$ cat src/rtl/math_game_pkg.sv
// Shared types and constants for the mental-arithmetic round sequencer.
// Contents: round FSM state enum, datapath widths, streak ceiling,
// and helpers for tick-counter sizing and the LED thermometer.
package math_game_pkg;

  typedef enum logic [2:0] {
    ST_IDLE,
    ST_SHOW,
    ST_GAP,
    ST_WAIT_ANS,
    ST_JUDGE,
    ST_RESULT
  } state_t;

  localparam int unsigned OPERAND_W  = 5;
  localparam int unsigned SUM_W      = 8;
  localparam int unsigned STREAK_W   = 3;
  localparam int unsigned STREAK_MAX = 7;
  localparam int unsigned LED_W      = 7;

  function automatic int unsigned max2(input int unsigned a, input int unsigned b);
    return (a > b) ? a : b;
  endfunction

  // Bit i is lit when the streak exceeds i (streak=3 -> 0000111).
  function automatic logic [LED_W-1:0] thermo(input logic [STREAK_W-1:0] s);
    logic [LED_W-1:0] t;
    t = '0;
    for (int unsigned i = 0; i < LED_W; i++) begin
      t[i] = (i < {29'b0, s});
    end
    return t;
  endfunction

endpackage

$ cat src/rtl/math_round_ctrl_streak_bar.sv
// streak_bar: saturating win-streak counter and LED thermometer.
// Ports:
//   clk, rst     - clock, asynchronous active-high reset
//   judge_i      - one-cycle pulse when a round is judged
//   correct_i    - verdict accompanying judge_i
//   streak_o     - consecutive correct rounds, saturating at STREAK_MAX
//   led_bar_o    - registered thermometer of streak_o, one cycle behind it
module streak_bar
  import math_game_pkg::*;
(
  input  logic                clk,
  input  logic                rst,
  input  logic                judge_i,
  input  logic                correct_i,
  output logic [STREAK_W-1:0] streak_o,
  output logic [LED_W-1:0]    led_bar_o
);

  logic [STREAK_W-1:0] streak_q, streak_d;
  logic [LED_W-1:0]    led_q;

  always_comb begin
    streak_d = streak_q;
    if (judge_i) begin
      if (!correct_i) begin
        streak_d = '0;
      end else if (streak_q != STREAK_W'(STREAK_MAX)) begin
        streak_d = streak_q + 1'b1;
      end
    end
  end

  always_ff @(posedge clk or posedge rst) begin
    if (rst) begin
      streak_q <= '0;
      led_q    <= '0;
    end else begin
      streak_q <= streak_d;
      led_q    <= thermo(streak_q);
    end
  end

  assign streak_o  = streak_q;
  assign led_bar_o = led_q;

endmodule

$ cat src/rtl/math_round_ctrl.sv
// math_round_ctrl: round sequencer for the mental-arithmetic game.
// Shows NUM_TERMS LFSR operands (each SHOW_TICKS cycles, then GAP_TICKS
// blank), accumulates their sum, waits for the player's answer, judges it
// and holds the correct total for RESULT_TICKS cycles.
// Ports:
//   clk, rst        - clock, asynchronous active-high reset
//   start           - pulse, begins a round (ignored while busy)
//   rnd_in          - current LFSR output, sampled at each operand capture
//   answer, submit  - player answer and commit pulse (WAIT_ANS only)
//   disp_val        - binary value for the BCD converter
//   disp_blank      - display blank request
//   busy            - round in progress
//   result_valid    - one-cycle pulse during judging
//   result_correct  - verdict of last judged round
//   streak, led_bar - win streak and its thermometer
// Build option: define ANSWER_TIMEOUT_EN to time out WAIT_ANS after
// ANS_TICKS cycles with a forced wrong answer.
module math_round_ctrl
  import math_game_pkg::*;
#(
  parameter int unsigned NUM_TERMS    = 5,
  parameter int unsigned SHOW_TICKS   = 10,
  parameter int unsigned GAP_TICKS    = 2,
  parameter int unsigned RESULT_TICKS = 10,
  parameter int unsigned ANS_TICKS    = 200
) (
  input  logic                clk,
  input  logic                rst,
  input  logic                start,
  input  logic [OPERAND_W-1:0] rnd_in,
  input  logic [SUM_W-1:0]    answer,
  input  logic                submit,
  output logic [SUM_W-1:0]    disp_val,
  output logic                disp_blank,
  output logic                busy,
  output logic                result_valid,
  output logic                result_correct,
  output logic [STREAK_W-1:0] streak,
  output logic [LED_W-1:0]    led_bar
);

  localparam int unsigned TICK_MAX =
    max2(max2(SHOW_TICKS, GAP_TICKS), max2(RESULT_TICKS, ANS_TICKS));
  localparam int unsigned TICK_W = $clog2(TICK_MAX + 1);

  state_t               state_q, state_d;
  logic [TICK_W-1:0]    tick_q, tick_d;
  logic [2:0]           term_q, term_d;
  logic [OPERAND_W-1:0] operand_q, operand_d;
  logic [SUM_W-1:0]     sum_q, sum_d;
  logic [SUM_W-1:0]     ans_q, ans_d;
  logic                 correct_q, correct_d;
  logic                 judge_ok;

  assign judge_ok = (ans_q == sum_q);

  always_comb begin
    state_d    = state_q;
    tick_d     = tick_q + 1'b1;
    term_d     = term_q;
    operand_d  = operand_q;
    sum_d      = sum_q;
    ans_d      = ans_q;
    correct_d  = correct_q;
    disp_val   = '0;
    disp_blank = 1'b1;

    unique case (state_q)
      ST_IDLE: begin
        tick_d = '0;
        if (start) begin
          state_d   = ST_SHOW;
          operand_d = rnd_in;
          sum_d     = {3'b0, rnd_in};
          term_d    = '0;
        end
      end
      ST_SHOW: begin
        disp_val   = {3'b0, operand_q};
        disp_blank = 1'b0;
        if (tick_q == TICK_W'(SHOW_TICKS - 1)) begin
          state_d = ST_GAP;
          tick_d  = '0;
        end
      end
      ST_GAP: begin
        if (tick_q == TICK_W'(GAP_TICKS - 1)) begin
          tick_d = '0;
          if (term_q == 3'(NUM_TERMS - 1)) begin
            state_d = ST_WAIT_ANS;
          end else begin
            state_d   = ST_SHOW;
            term_d    = term_q + 1'b1;
            operand_d = rnd_in;
            sum_d     = sum_q + {3'b0, rnd_in};
          end
        end
      end
      ST_WAIT_ANS: begin
        disp_val   = answer;
        disp_blank = 1'b0;
`ifdef ANSWER_TIMEOUT_EN
        // A submit on the expiry cycle takes priority over the timeout.
        if (submit) begin
          ans_d   = answer;
          state_d = ST_JUDGE;
          tick_d  = '0;
        end else if (tick_q == TICK_W'(ANS_TICKS - 1)) begin
          ans_d   = 8'hFF;
          state_d = ST_JUDGE;
          tick_d  = '0;
        end
`else
        tick_d = '0;
        if (submit) begin
          ans_d   = answer;
          state_d = ST_JUDGE;
        end
`endif
      end
      ST_JUDGE: begin
        disp_val   = ans_q;
        disp_blank = 1'b0;
        correct_d  = judge_ok;
        state_d    = ST_RESULT;
        tick_d     = '0;
      end
      ST_RESULT: begin
        disp_val   = sum_q;
        disp_blank = 1'b0;
        if (tick_q == TICK_W'(RESULT_TICKS - 1)) begin
          state_d = ST_IDLE;
          tick_d  = '0;
        end
      end
      default: begin
        state_d = ST_IDLE;
        tick_d  = '0;
      end
    endcase
  end

  always_ff @(posedge clk or posedge rst) begin
    if (rst) begin
      state_q   <= ST_IDLE;
      tick_q    <= '0;
      term_q    <= '0;
      operand_q <= '0;
      sum_q     <= '0;
      ans_q     <= '0;
      correct_q <= 1'b0;
    end else begin
      state_q   <= state_d;
      tick_q    <= tick_d;
      term_q    <= term_d;
      operand_q <= operand_d;
      sum_q     <= sum_d;
      ans_q     <= ans_d;
      correct_q <= correct_d;
    end
  end

  assign busy         = (state_q != ST_IDLE);
  assign result_valid = (state_q == ST_JUDGE);
  // Verdict is visible alongside the judge pulse, then held from the register.
  assign result_correct = (state_q == ST_JUDGE) ? judge_ok : correct_q;

  streak_bar u_streak_bar (
    .clk       (clk),
    .rst       (rst),
    .judge_i   (result_valid),
    .correct_i (judge_ok),
    .streak_o  (streak),
    .led_bar_o (led_bar)
  );

endmodule

$ cat config.mk
export PLATFORM = asap7
export DESIGN_NAME = math_round_ctrl
export DESIGN_NICKNAME = d
export VERILOG_FILES = /design/src/rtl/math_game_pkg.sv /design/src/rtl/math_round_ctrl_streak_bar.sv /design/src/rtl/math_round_ctrl.sv
export SDC_FILE = /design/constraint.sdc
export NUM_CORES = 1
export LEC_CHECK = 0
export ABC_AREA = 1
export BUFFER_PORTS_ARGS = -buffer_cell BUFx2_ASAP7_75t_R
export CORE_AREA = 1 1 10.6 10.8
export CORNER = BC
export DETAILED_ROUTE_END_ITERATION = 10
export DIE_AREA = 0 0 11.6 11.8
export GPL_TIMING_DRIVEN = 1
export PLACE_DENSITY = 0.78
export SYNTH_ARGS = -nofsm -noshare
export SYNTH_HDL_FRONTEND = slang
export SYNTH_SLANG_ARGS = --single-unit
$ cat constraint.sdc
# times in ps, capacitances in fF
create_clock -name clk -period 247 [get_ports clk]
set_clock_uncertainty 15 [all_clocks]
set_input_delay 24.7 -clock clk [delete_from_list [all_inputs] [get_ports clk]]
set_output_delay 24.7 -clock clk [all_outputs]
set_load 3 [all_outputs]
$ cat asap7_excerpts/config.mk
# Some lines of asap7/config.mk
# The design's config.mk overrides what is set with ?=.
export DONT_USE_CELLS          = *x1p*_ASAP7* *xp*_ASAP7*
export DONT_USE_CELLS          += SDF* ICG*
export IO_PLACER_H             ?= M4
export IO_PLACER_V             ?= M5
export MIN_ROUTING_LAYER       ?= M2
export MIN_CLK_ROUTING_LAYER   ?= M4
export MAX_ROUTING_LAYER       ?= M7
$ cat asap7_excerpts/tech.lef
# Some lines of asap7/lef/asap7_tech_1x_201209.lef
LAYER M1
  TYPE ROUTING ;
  DIRECTION VERTICAL ;
  PITCH 0.036 ;
  WIDTH 0.018 ;
END M1
LAYER M2
  TYPE ROUTING ;
  DIRECTION HORIZONTAL ;
  WIDTH 0.018 ;
  PITCH 0.045 0.036 ;
END M2
LAYER M3
  TYPE ROUTING ;
  DIRECTION VERTICAL ;
  PITCH 0.036 ;
  WIDTH 0.018 ;
END M3
LAYER M4
  TYPE ROUTING ;
  DIRECTION HORIZONTAL ;
  PITCH 0.048 ;
  WIDTH 0.024 ;
END M4
LAYER M5
  TYPE ROUTING ;
  DIRECTION VERTICAL ;
  PITCH 0.048 ;
  WIDTH 0.024 ;
END M5
LAYER M6
  TYPE ROUTING ;
  DIRECTION HORIZONTAL ;
  PITCH 0.064 ;
  WIDTH 0.032 ;
END M6
LAYER M7
  TYPE ROUTING ;
  DIRECTION VERTICAL ;
  PITCH 0.064 ;
  WIDTH 0.032 ;
  TYPE ROUTING ;
  DIRECTION VERTICAL ;
END M7
# Some lines of asap7/lef/asap7sc7p5t_28_R_1x_220121a.lef
SITE asap7sc7p5t
  CLASS CORE ;
  SIZE 0.054 BY 0.270 ;
END asap7sc7p5t
$ cat asap7_excerpts/setRC.tcl
# Some lines of asap7/setRC.tcl
# Resistance in kohm and capacitance in fF, per um of wire. Final timing uses extracted values instead.
set_layer_rc -layer M2 -resistance 4.62311E-02 -capacitance 1.84542E-01
set_layer_rc -layer M3 -resistance 3.63251E-02 -capacitance 1.53955E-01
set_layer_rc -layer M4 -resistance 2.03083E-02 -capacitance 1.89434E-01
set_layer_rc -layer M5 -resistance 1.93005E-02 -capacitance 1.71593E-01
set_layer_rc -layer M6 -resistance 1.18619E-02 -capacitance 1.76146E-01
set_layer_rc -layer M7 -resistance 1.25311E-02 -capacitance 1.47030E-01
set_wire_rc -signal -resistance 3.23151E-02 -capacitance 1.73323E-01
set_wire_rc -clock -resistance 5.13971E-02 -capacitance 1.44549E-01
$ cat asap7_excerpts/cells.lib
/* Excerpt of the cell library that the flow read, with its values unchanged. Cells: for some kinds
   of gate, the type with the most instances after synthesis. It also covers part of the worst setup
   path after layout. Delay tables are given for some arcs of that path, cut to the rows and columns
   near its slews and loads. Where several tables fit an arc's edges, the slowest sets its delay;
   tables that set no delay on this path are left out. Units and nominal conditions, the same in
   each file, are given once. Other cells, attributes and tables are omitted. */
/* asap7/lib/NLDM/asap7sc7p5t_AO_RVT_FF_nldm_211120.lib.gz */
library (asap7sc7p5t_AO_RVT_FF_nldm_211120) {
  delay_model : table_lookup;
  capacitive_load_unit (1,ff);
  leakage_power_unit : "1pW";
  time_unit : "1ps";
  voltage_unit : "1V";
  input_threshold_pct_fall : 50;
  input_threshold_pct_rise : 50;
  nom_temperature : 0;
  nom_voltage : 0.77;
  output_threshold_pct_fall : 50;
  output_threshold_pct_rise : 50;
  slew_lower_threshold_pct_fall : 10;
  slew_lower_threshold_pct_rise : 10;
  slew_upper_threshold_pct_fall : 90;
  slew_upper_threshold_pct_rise : 90;
  operating_conditions (PVT_0P77V_0C) {
    process : 1;
    temperature : 0;
    voltage : 0.77;
  }
  lu_table_template (delay_template_7x7_x1) {
    variable_1 : input_net_transition;
    variable_2 : total_output_net_capacitance;
  }
  cell (AO22x2_ASAP7_75t_R) {
    area : 0.1458;
    pin (Y) {
      direction : output;
      function : "(A1 * A2) + (B1 * B2)";
      timing () {
        related_pin : "B1";
        timing_sense : positive_unate;
        timing_type : combinational;
        when : "(!A1 * A2 * B2)";
        cell_fall (delay_template_7x7_x1) {
          index_1 ("10, 20");
          index_2 ("1.44, 2.88");
          values ( \
            "20.2553, 22.7792", \
            "23.4499, 25.9572" \
          );
        }
      }
    }
    pin (A1) {
      direction : input;
      capacitance : 0.572704;
    }
    pin (A2) {
      direction : input;
      capacitance : 0.622443;
    }
    pin (B1) {
      direction : input;
      capacitance : 0.609381;
    }
    pin (B2) {
      direction : input;
      capacitance : 0.648766;
    }
  }
}
/* asap7/lib/NLDM/asap7sc7p5t_INVBUF_RVT_FF_nldm_220122.lib.gz */
library (asap7sc7p5t_INVBUF_RVT_FF_nldm_211120) {
  lu_table_template (delay_template_7x7_x1) {
    variable_1 : input_net_transition;
    variable_2 : total_output_net_capacitance;
  }
  cell (BUFx3_ASAP7_75t_R) {
    area : 0.08748;
    pin (Y) {
      direction : output;
      function : "A";
      timing () {
        related_pin : "A";
        timing_sense : positive_unate;
        timing_type : combinational;
        cell_rise (delay_template_7x7_x1) {
          index_1 ("10, 20");
          index_2 ("2.88, 5.76");
          values ( \
            "14.7776, 17.6644", \
            "17.495, 20.3944" \
          );
        }
      }
    }
    pin (A) {
      direction : input;
      capacitance : 0.693513;
    }
  }
  cell (INVx1_ASAP7_75t_R) {
    area : 0.04374;
    leakage_power () {
      value : 32.6162;
    }
    pin (Y) {
      direction : output;
      function : "!A";
    }
    pin (A) {
      direction : input;
      capacitance : 0.683716;
    }
  }
  cell (INVx5_ASAP7_75t_R) {
    area : 0.10206;
    pin (Y) {
      direction : output;
      function : "!A";
      timing () {
        related_pin : "A";
        timing_sense : negative_unate;
        timing_type : combinational;
        cell_fall (delay_template_7x7_x1) {
          index_1 ("10, 20");
          index_2 ("11.52, 23.04, 46.08");
          values ( \
            "9.98421, 15.3838, 26.2442", \
            "12.7441, 18.609, 29.4191" \
          );
        }
      }
    }
    pin (A) {
      direction : input;
      capacitance : 3.22842;
    }
  }
}
/* asap7/lib/NLDM/asap7sc7p5t_SIMPLE_RVT_FF_nldm_211120.lib.gz */
library (asap7sc7p5t_SIMPLE_RVT_FF_nldm_250407) {
  lu_table_template (delay_template_7x7) {
    variable_1 : input_net_transition;
    variable_2 : total_output_net_capacitance;
  }
  cell (AND3x4_ASAP7_75t_R) {
    area : 0.20412;
    pin (Y) {
      direction : output;
      function : "(A * B * C)";
      timing () {
        related_pin : "B";
        timing_sense : positive_unate;
        timing_type : combinational;
        cell_fall (delay_template_7x7) {
          index_1 ("10, 20");
          index_2 ("2.88, 5.76, 11.52");
          values ( \
            "20.3206, 22.814, 26.9339", \
            "23.7118, 26.1985, 30.3186" \
          );
        }
      }
    }
    pin (A) {
      direction : input;
      capacitance : 1.08526;
    }
    pin (B) {
      direction : input;
      capacitance : 1.04071;
    }
    pin (C) {
      direction : input;
      capacitance : 1.07619;
    }
  }
  cell (NOR2x1_ASAP7_75t_R) {
    area : 0.08748;
    cell_leakage_power : 45.8729;
    leakage_power () {
      value : 45.8729;
    }
    pin (Y) {
      direction : output;
      function : "(!A * !B)";
    }
    pin (A) {
      direction : input;
      capacitance : 1.08944;
    }
    pin (B) {
      direction : input;
      capacitance : 1.10419;
    }
  }
}
/* asap7/lib/NLDM/asap7sc7p5t_SEQ_RVT_FF_nldm_220123.lib */
library (asap7sc7p5t_SEQ_RVT_FF_nldm_220123) {
  cell (DFFASRHQNx1_ASAP7_75t_R) {
    area : 0.37908;
    leakage_power () {
      value : 190.671;
    }
    pin (QN) {
      direction : output;
      function : "IQN";
    }
    pin (CLK) {
      direction : input;
      capacitance : 0.503152;
    }
    pin (D) {
      direction : input;
      capacitance : 0.623429;
    }
    pin (RESETN) {
      direction : input;
      capacitance : 0.802909;
    }
    pin (SETN) {
      direction : input;
      capacitance : 1.16446;
    }
    ff (IQN,IQNN) {
      clear : "!SETN";
      clocked_on : "CLK";
      next_state : "!D";
      preset : "!RESETN";
    }
  }
}
**Word-level counts from Yosys, hierarchy flattened**

Index checks and enable logic that the tools add are counted.

- Word-level logic and storage cells: 73
- Output and inout bits: 22
- Input bits: 17
- Bits in registers: 46

- Muxes and demuxes: 27
- Magnitude comparators: 7
- Reduce and logical (&&, ||, !) cells: 9
- Eq/ne operators: 17
- Add/sub/neg operators: 4

Operator list:

| kind | count |
|---|---|
| $mux 8 | 5 |
| $pmux 8 s2 | 2 |
| $pmux 8 s4 | 1 |
| $mux 3 | 10 |
| $pmux 3 s6 | 1 |
| $mux 5 | 3 |
| $ne 2x2->1 const B | 6 |
| $pmux 5 s2 | 1 |
| $eq 3x3->1 const B | 3 |
| $lt 3x3->1 const A | 3 |
| $add 8x1->8 const B | 1 |
| $add 8x5->8 | 1 |
| $eq 8x1->1 const B | 1 |
| $eq 8x4->1 const B | 1 |
| $eq 8x8->1 | 1 |
| $add 3x1->3 const B | 2 |
| $eq 3x2->1 const B | 2 |
| $lt 1x3->1 const A | 2 |
| $lt 2x3->1 const A | 2 |
| $pmux 3 s2 | 1 |
| $reduce_and 5->1 | 1 |
| $reduce_and 2->1 | 2 |
| $reduce_and 4->1 | 1 |
| $reduce_or 4->1 | 1 |
| 9 further kinds | 10 |

**Longest topological paths before layout**

- Depth after elaboration: 4
- Gate-level depth with buffers: 10
- Mapped depth without buffers: 9

**Hierarchy**

From an unflattened synthesis, not the netlist that was laid out.

- Cell total of the unflattened synthesis: 316
- Area, all modules: 42.603 um^2

Modules (own cells, without submodules):

| module | cells each | sequential area each (um^2) | area an instance (um^2) | instances |
|---|---|---|---|---|
| math_round_ctrl | 272 | 13.647 | 35.575 | 1 |
| streak_bar | 44 | 3.791 | 7.028 | 1 |

**Least setup slack after synthesis**

OpenSTA, ideal clock, no wires.

- Path type: register -> register
- From: register state_q[1]
- To: register sum_q[6]
- Setup time: 14.9 ps
- Slack: 36.3 ps
- Clock period less this slack: 210.7 ps
- Arrival: 180.8 ps
- Stages on the path, launching flop included: 10
- Data required time: 217.1 ps
- Cell sequence: DFFASRHQNx1 > INVx5 > AND3x4 > INVx3 > AOI21x1 > NOR2x2 > BUFx12f > NAND2x1 > OAI21x1 > NOR2x2

- Word-level cells in the longest chain between the ends: 3
- Elaborated cells between the ends (all ways): 8

Ends and longest elaborated chain:

| what | RTL line | text |
|---|---|---|
| start, declared | math_round_ctrl.sv:46 | `state_t state_q, state_d;` |
| start signal, assigned | math_round_ctrl.sv:153 | `state_q <= state_d;` |
| $eq 3x2->1 or $logic_not 3->1 (tied branches) | math_round_ctrl.sv:68 | `unique case (state_q)` |
| $ne 2x2->1 (no line) or $reduce_bool 2->1 (tied branches) | -- |  |
| $reduce_and 4->1 (no line) | -- |  |
| end signal, assigned | math_round_ctrl.sv:157 | `sum_q <= sum_d;` |
| end, declared | math_round_ctrl.sv:50 | `logic [SUM_W-1:0] sum_q, sum_d;` |

Several ways; a longest one is shown, not always the timed one.
A chain may end at the register's enable or synchronous reset.

**Worst setup path after layout**

- From: register state_q[1]
- To: output disp_val[2]

- Word-level cells in the longest chain between the ends: 2
- Elaborated cells between the ends (all ways): 5

Ends and longest elaborated chain:

| what | RTL line | text |
|---|---|---|
| $eq 3x3->1, or another cell as far along | math_round_ctrl.sv:68 |  |
| $pmux 8 s4 * | math_round_ctrl.sv:68 |  |
| end, declared | math_round_ctrl.sv:33 | `output logic [SUM_W-1:0] disp_val,` |

Mark *: on every way between the ends. The rest lies on a longest branch, timed or not.

**The excerpt's cells in the synthesized netlist**

Cells by type:

| cell | count | area (um^2) |
|---|---|---|
| INVx1 | 51 | 2.231 |
| NOR2x1 | 49 | 4.287 |
| DFFASRHQNx1 | 46 | 17.438 |
| BUFx3 | 2 | 0.175 |
| AND3x4 | 1 | 0.204 |
| INVx5 | 1 | 0.102 |
| types not in the excerpt (31) | 189 | 20.310 |
| all cells | 339 | 44.746 |

**Cell delays on the worst setup path of the routed design**

Extracted parasitics: loads include the wires, and delays are computed at the effective capacitance, not at the whole load.

- Path type: register -> output
- Clock arrival at the launching flip-flop: 39.3 ps

Arc by arc:

| cell | pins | edge in and out | wire delay to the input (ps) | input slew (ps) | fanout | load (fF) | arc delay (ps) | arrival at the output (ps) |
|---|---|---|---|---|---|---|---|---|
| DFFASRHQNx1 | CLK to QN | rise to rise | 0.0 | 29.4 | 2 | 1.61 | 47.2 | 86.5 |
| BUFx3 | A to Y | rise to rise | 0.1 | 19.4 | 2 | 4.14 | 18.4 | 105.0 |
| INVx5 | A to Y | rise to fall | 0.6 | 12.3 | 9 | 11.99 | 10.1 | 115.6 |
| AND3x4 | B to Y | fall to fall | 0.2 | 16.0 | 5 | 4.51 | 23.2 | 139.1 |
| AO22x2 | B1 to Y | fall to fall | 1.3 | 12.5 | 1 | 1.92 | 21.8 | 162.1 |
| AOI21x1 | B to Y | fall to rise | 0.4 | 10.0 | 1 | 2.00 | 12.3 | 174.9 |
| OAI21x1 | B to Y | rise to fall | 0.4 | 19.8 | 1 | 0.76 | 9.7 | 185.0 |
| BUFx3 | A to Y | fall to fall | 0.0 | 11.3 | 1 | 3.23 | 16.0 | 200.9 |

- Arrival: 201.3 ps
- Data required time: 207.3 ps
- Slack: 6.0 ps

==> results.json <==
{
  "status": "completed",
  "hold_violations": 0,
  "postPlaceCellArea_um2": 51.2,
  "max_stage_delay_ps": 47,
  "peakVddDrop_uv": 8340,
  "p_leak_nw": 28.9,
  "drive_above_1_share_pct": 32.7,
  "synthAdderAreaFrac_pct": 0.456,
  "p_int_uw": 949,
  "vias_per_cell": 5.97,
  "synth-xor-area-share_pct": 5.02,
  "yosysSeqAreaShare_pct": 39.0,
  "layout_setup_ws_ps": 5.97,
  "port_buffers": 38,
  "grt_pass1_vias": 3054,
  "cpLargestDelayFamily": "flip-flops",
  "n_fill_cell": 490,
  "route.detailed.drc": 0,
  "wl_per_cell_um": 1.56,
  "clock.fmax_mhz": 4150,
  "grt_max_degree": 47,
  "seq_area_um2": 17.4,
  "final_nets": 488,
  "die_y_um": 11.8,
  "grt_util_m2_pct": 17.8,
  "finalSetupViolCount": 0,
  "clock_latency_ps": 42,
  "grt.total_usage_pct": 7.62,
  "share_comb_of_total_power_pct": 63.8,
  "synth_comb_area_leader": "simple AND/OR/NAND/NOR gates",
  "gp_congestion": 0.563,
  "dieWidth_um": 11.6,
  "cts_buffers": 5,
  "r2r_end": "sum_q[3]$_DFFE_PP0P_",
  "wl_m4_um": 74,
  "crit_buf_inv": 3,
  "dp_slack_ps": 17.9,
  "use_m3_pct": 15.9,
  "die_area_um2": 137,
  "antenna_left": 0,
  "vias": 3243,
  "cts_buffer_depth": 2,
  "r2r_cells": 10,
  "initial_core_util_pct": 48.2,
  "worst_pin_slew_ps": 106,
  "path_depth": 7,
  "synth_area_um2": 44.7,
  "clock_sinks": 46,
  "dr_wl_m3_um": 428,
  "top_usage_layer": "M2",
  "yosysWarnings": 1,
  "arrival_ps": 201,
  "path_common_cell": "BUFx3",
  "drt-m2-wl_um": 324,
  "use_m4_pct": 1.34,
  "max-cap-violations": 0,
  "whs_path_depth": 4,
  "crit_chain": "BUFx3 -> INVx5 -> AND3x4 -> AO22x2 -> AOI21x1 -> OAI21x1 -> BUFx3",
  "p_clk_share_pct": 8.2,
  "synth_compound_area_share_pct": 17.6,
  "grt_pass1_wl_mm": 1.39,
  "synth.avg_cell_area_um2": 0.132,
  "clk_pin_slew_ps": 32,
  "ys_ff_latch": 46,
  "cts_tree": "built",
  "dr.first_iter.drc_count": 62,
  "row_count": 36,
  "multi_input_area_um2": 24.2,
  "rr_startpoint": "state_q[2]$_DFFE_PP0P_",
  "finalInstanceArea_um2": 55.7,
  "n_antenna_cell": 0,
  "cp-end-kind": "primary output",
  "mostFrequentLayoutCells": "BUFx2 (72), INVx1 (50), NOR2x1 (49)",
  "period_share_pct": 97.6,
  "min_delay_worst_endpoint": "ans_q[3]$_DFFE_PP0P_",
  "hpwl_um": 631,
  "required_ps": 207,
  "root_buffer": "BUFx2",
  "hold_path_class": "primary input to flop",
  "wl_um": 848,
  "synth_cell_types": 37,
  "yosys.area_share.simple_pct": 29.8,
  "p_sw_uw": 831,
  "rrSetupSlack_ps": 11,
  "startpoint_type": "flop",
  "hp-start": "answer[3]",
  "tns_ps": 0,
  "cts_max_level": 2,
  "critPathKind": "flop to primary output",
  "rsz0062_at_grt": "true",
  "io_pins": 39,
  "cp_max_fo": 9,
  "first_pass_iters": 4,
  "min_period_ps": 241,
  "crit_slowest_cell": "DFFASRHQNx1",
  "switching_share_pct": 46.7,
  "area_growth_pct": 24.5,
  "power.density_nw_per_um2": 31900,
  "power_frac_seq_pct": 28.0,
  "final_common_cell": "BUFx2",
  "max_slew_margin_pct": 66.9,
  "gr-total-overflow": 0,
  "core-area_um2": 92.9,
  "synthesis.instances": 339,
  "finalMaxSlewViolations": 0
}
==> logic make-up (layout without fill, tap and decap cells) <==
family,after synthesis,after routing
DFF,46,46
adders and majority gates,1,1
and+or+nand+nor,140,142
xor gates and xnor gates,14,14
other,1,46
buffers and inverters,65,150
AOI/OAI and AO/OA,72,72
==> cell type report <==
cell class                      count  share of cell area (%)
Multi-Input combinational cell    229                    43.4
Inverter                           55                    4.63
Tie cell                           46                    3.61
Tap cell                           72                    3.77
Timing Repair Buffer               87                    12.1
Clock inverter                      2                   0.262
Sequential cell                    46                    31.3
Clock buffer                        6                   0.968
==> timing repair <==
item / 4_1_cts / 5_1_grt
setup buffers: 6 / 4
pin swaps: 1 / 3
hold buffers: 31 / 0
cloned: 0 / 2
setup endpoints to repair: 10 / 14
gates resized for setup: 5 / 8
endpoints found under the hold margin: 52 / 0
==> routing by layer <==
metal  part of all wire [%]  up-vias
M7                        0        -
M5                      2.5        0
M2                       38     1769
M6                        0        0
M3                       50      175
M4                      8.7       19
M1                        -     1280
==> tightest hold or removal path, stage by stage <==
cell and delay (ps):
BUFx2 10, BUFx2 12, BUFx2 12, OA21x2 15
==> worst max-delay path by stage <==
stage	startpoint	endpoint	slack, ps
2_1_floorplan	state_q[1]$_DFFE_PP0P_	sum_q[6]$_DFFE_PP0P_	36
3_3_place_gp	state_q[0]$_DFFE_PP0P_	disp_blank	20
3_5_place_dp	state_q[0]$_DFFE_PP0P_	disp_blank	18
4_1_cts	state_q[2]$_DFFE_PP0P_	disp_val[3]	0.5
5_1_grt	state_q[1]$_DFFE_PP0P_	disp_blank	-1
6_report	state_q[1]$_DFFE_PP0P_	disp_val[2]	6
==> metrics by stage <==
| step | utilization (%) | cells | hold WS [ps] | power [mW] |
|---|---|---|---|---|
| after floorplan | - | 384 | 12.6 | 1.42 |
| after global placement | 55.1 | 492 | 23.5 | 1.54 |
| after detailed placement | 55.1 | 492 | 24.5 | 1.56 |
| after CTS | 59.0 | 537 | 2.28 | 1.73 |
| after global routing | 60.0 | 543 | 2.11 | 1.84 |
| final | 60.0 | 543 | 3.20 | 1.78 |
==> cell usage after synthesis <==
| cell type | n | area share (%) |
|---|---|---|
| AO21x1 | 21 | 4.1 |
| OA21x2 | 10 | 2.3 |
| AO22x1 | 3 | 0.88 |
| OAI21x1 | 18 | 4.7 |
| OR4x1 | 2 | 0.46 |
| TIEHIx1 | 1 | 0.098 |
| NAND3x2 | 1 | 0.65 |
| BUFx4f | 1 | 0.26 |
| AND2x4 | 2 | 0.65 |
| AND3x1 | 15 | 2.9 |
| INVx1 | 51 | 5.0 |
| OAI22x1 | 1 | 0.33 |
| AOI21x1 | 14 | 3.6 |
| INVx4 | 1 | 0.20 |
| NAND2x1 | 46 | 9.0 |
| AND4x1 | 2 | 0.46 |
| NAND3x1 | 3 | 1.1 |
| NOR3x1 | 1 | 0.36 |
| INVx5 | 1 | 0.23 |
| AND2x2 | 11 | 2.2 |
| INVx3 | 2 | 0.33 |
| AND3x4 | 1 | 0.46 |
| NOR2x2 | 3 | 0.98 |
| XNOR2x2 | 12 | 4.3 |
| OR2x2 | 2 | 0.39 |
| AO221x1 | 3 | 0.98 |
| FAx1 | 1 | 0.46 |
| AOI211x1 | 1 | 0.39 |
| XOR2x2 | 2 | 0.72 |
| BUFx6f | 1 | 0.33 |
| NOR2x1 | 49 | 9.6 |
| BUFx12f | 1 | 0.59 |
| BUFx3 | 2 | 0.39 |
| AO32x1 | 1 | 0.26 |
| DFFASRHQNx1 | 46 | 39 |
| NAND2x2 | 2 | 0.65 |
| BUFx2 | 5 | 0.81 |
==> power groups by stage <==
stage	combinational (mW)	clock, mW	sequential, mW
detailed placement	1.04	0	0.517
CTS	1.09	0.146	0.498
finish	1.14	0.145	0.499
floorplan	0.925	0	0.493
global placement	1.03	0	0.514
global route	1.18	0.153	0.507
==> sequential cells by signal, indices dropped and copies added (netlist names) <==
signal                  flops
correct_q                   1
u_streak_bar.led_bar_o      7
state_q                     3
ans_q                       8
term_q                      3
tick_q                      8
operand_q                   5
u_streak_bar.streak_o       3
sum_q                       8
Note: power is estimated with default switching activity, not from simulation.
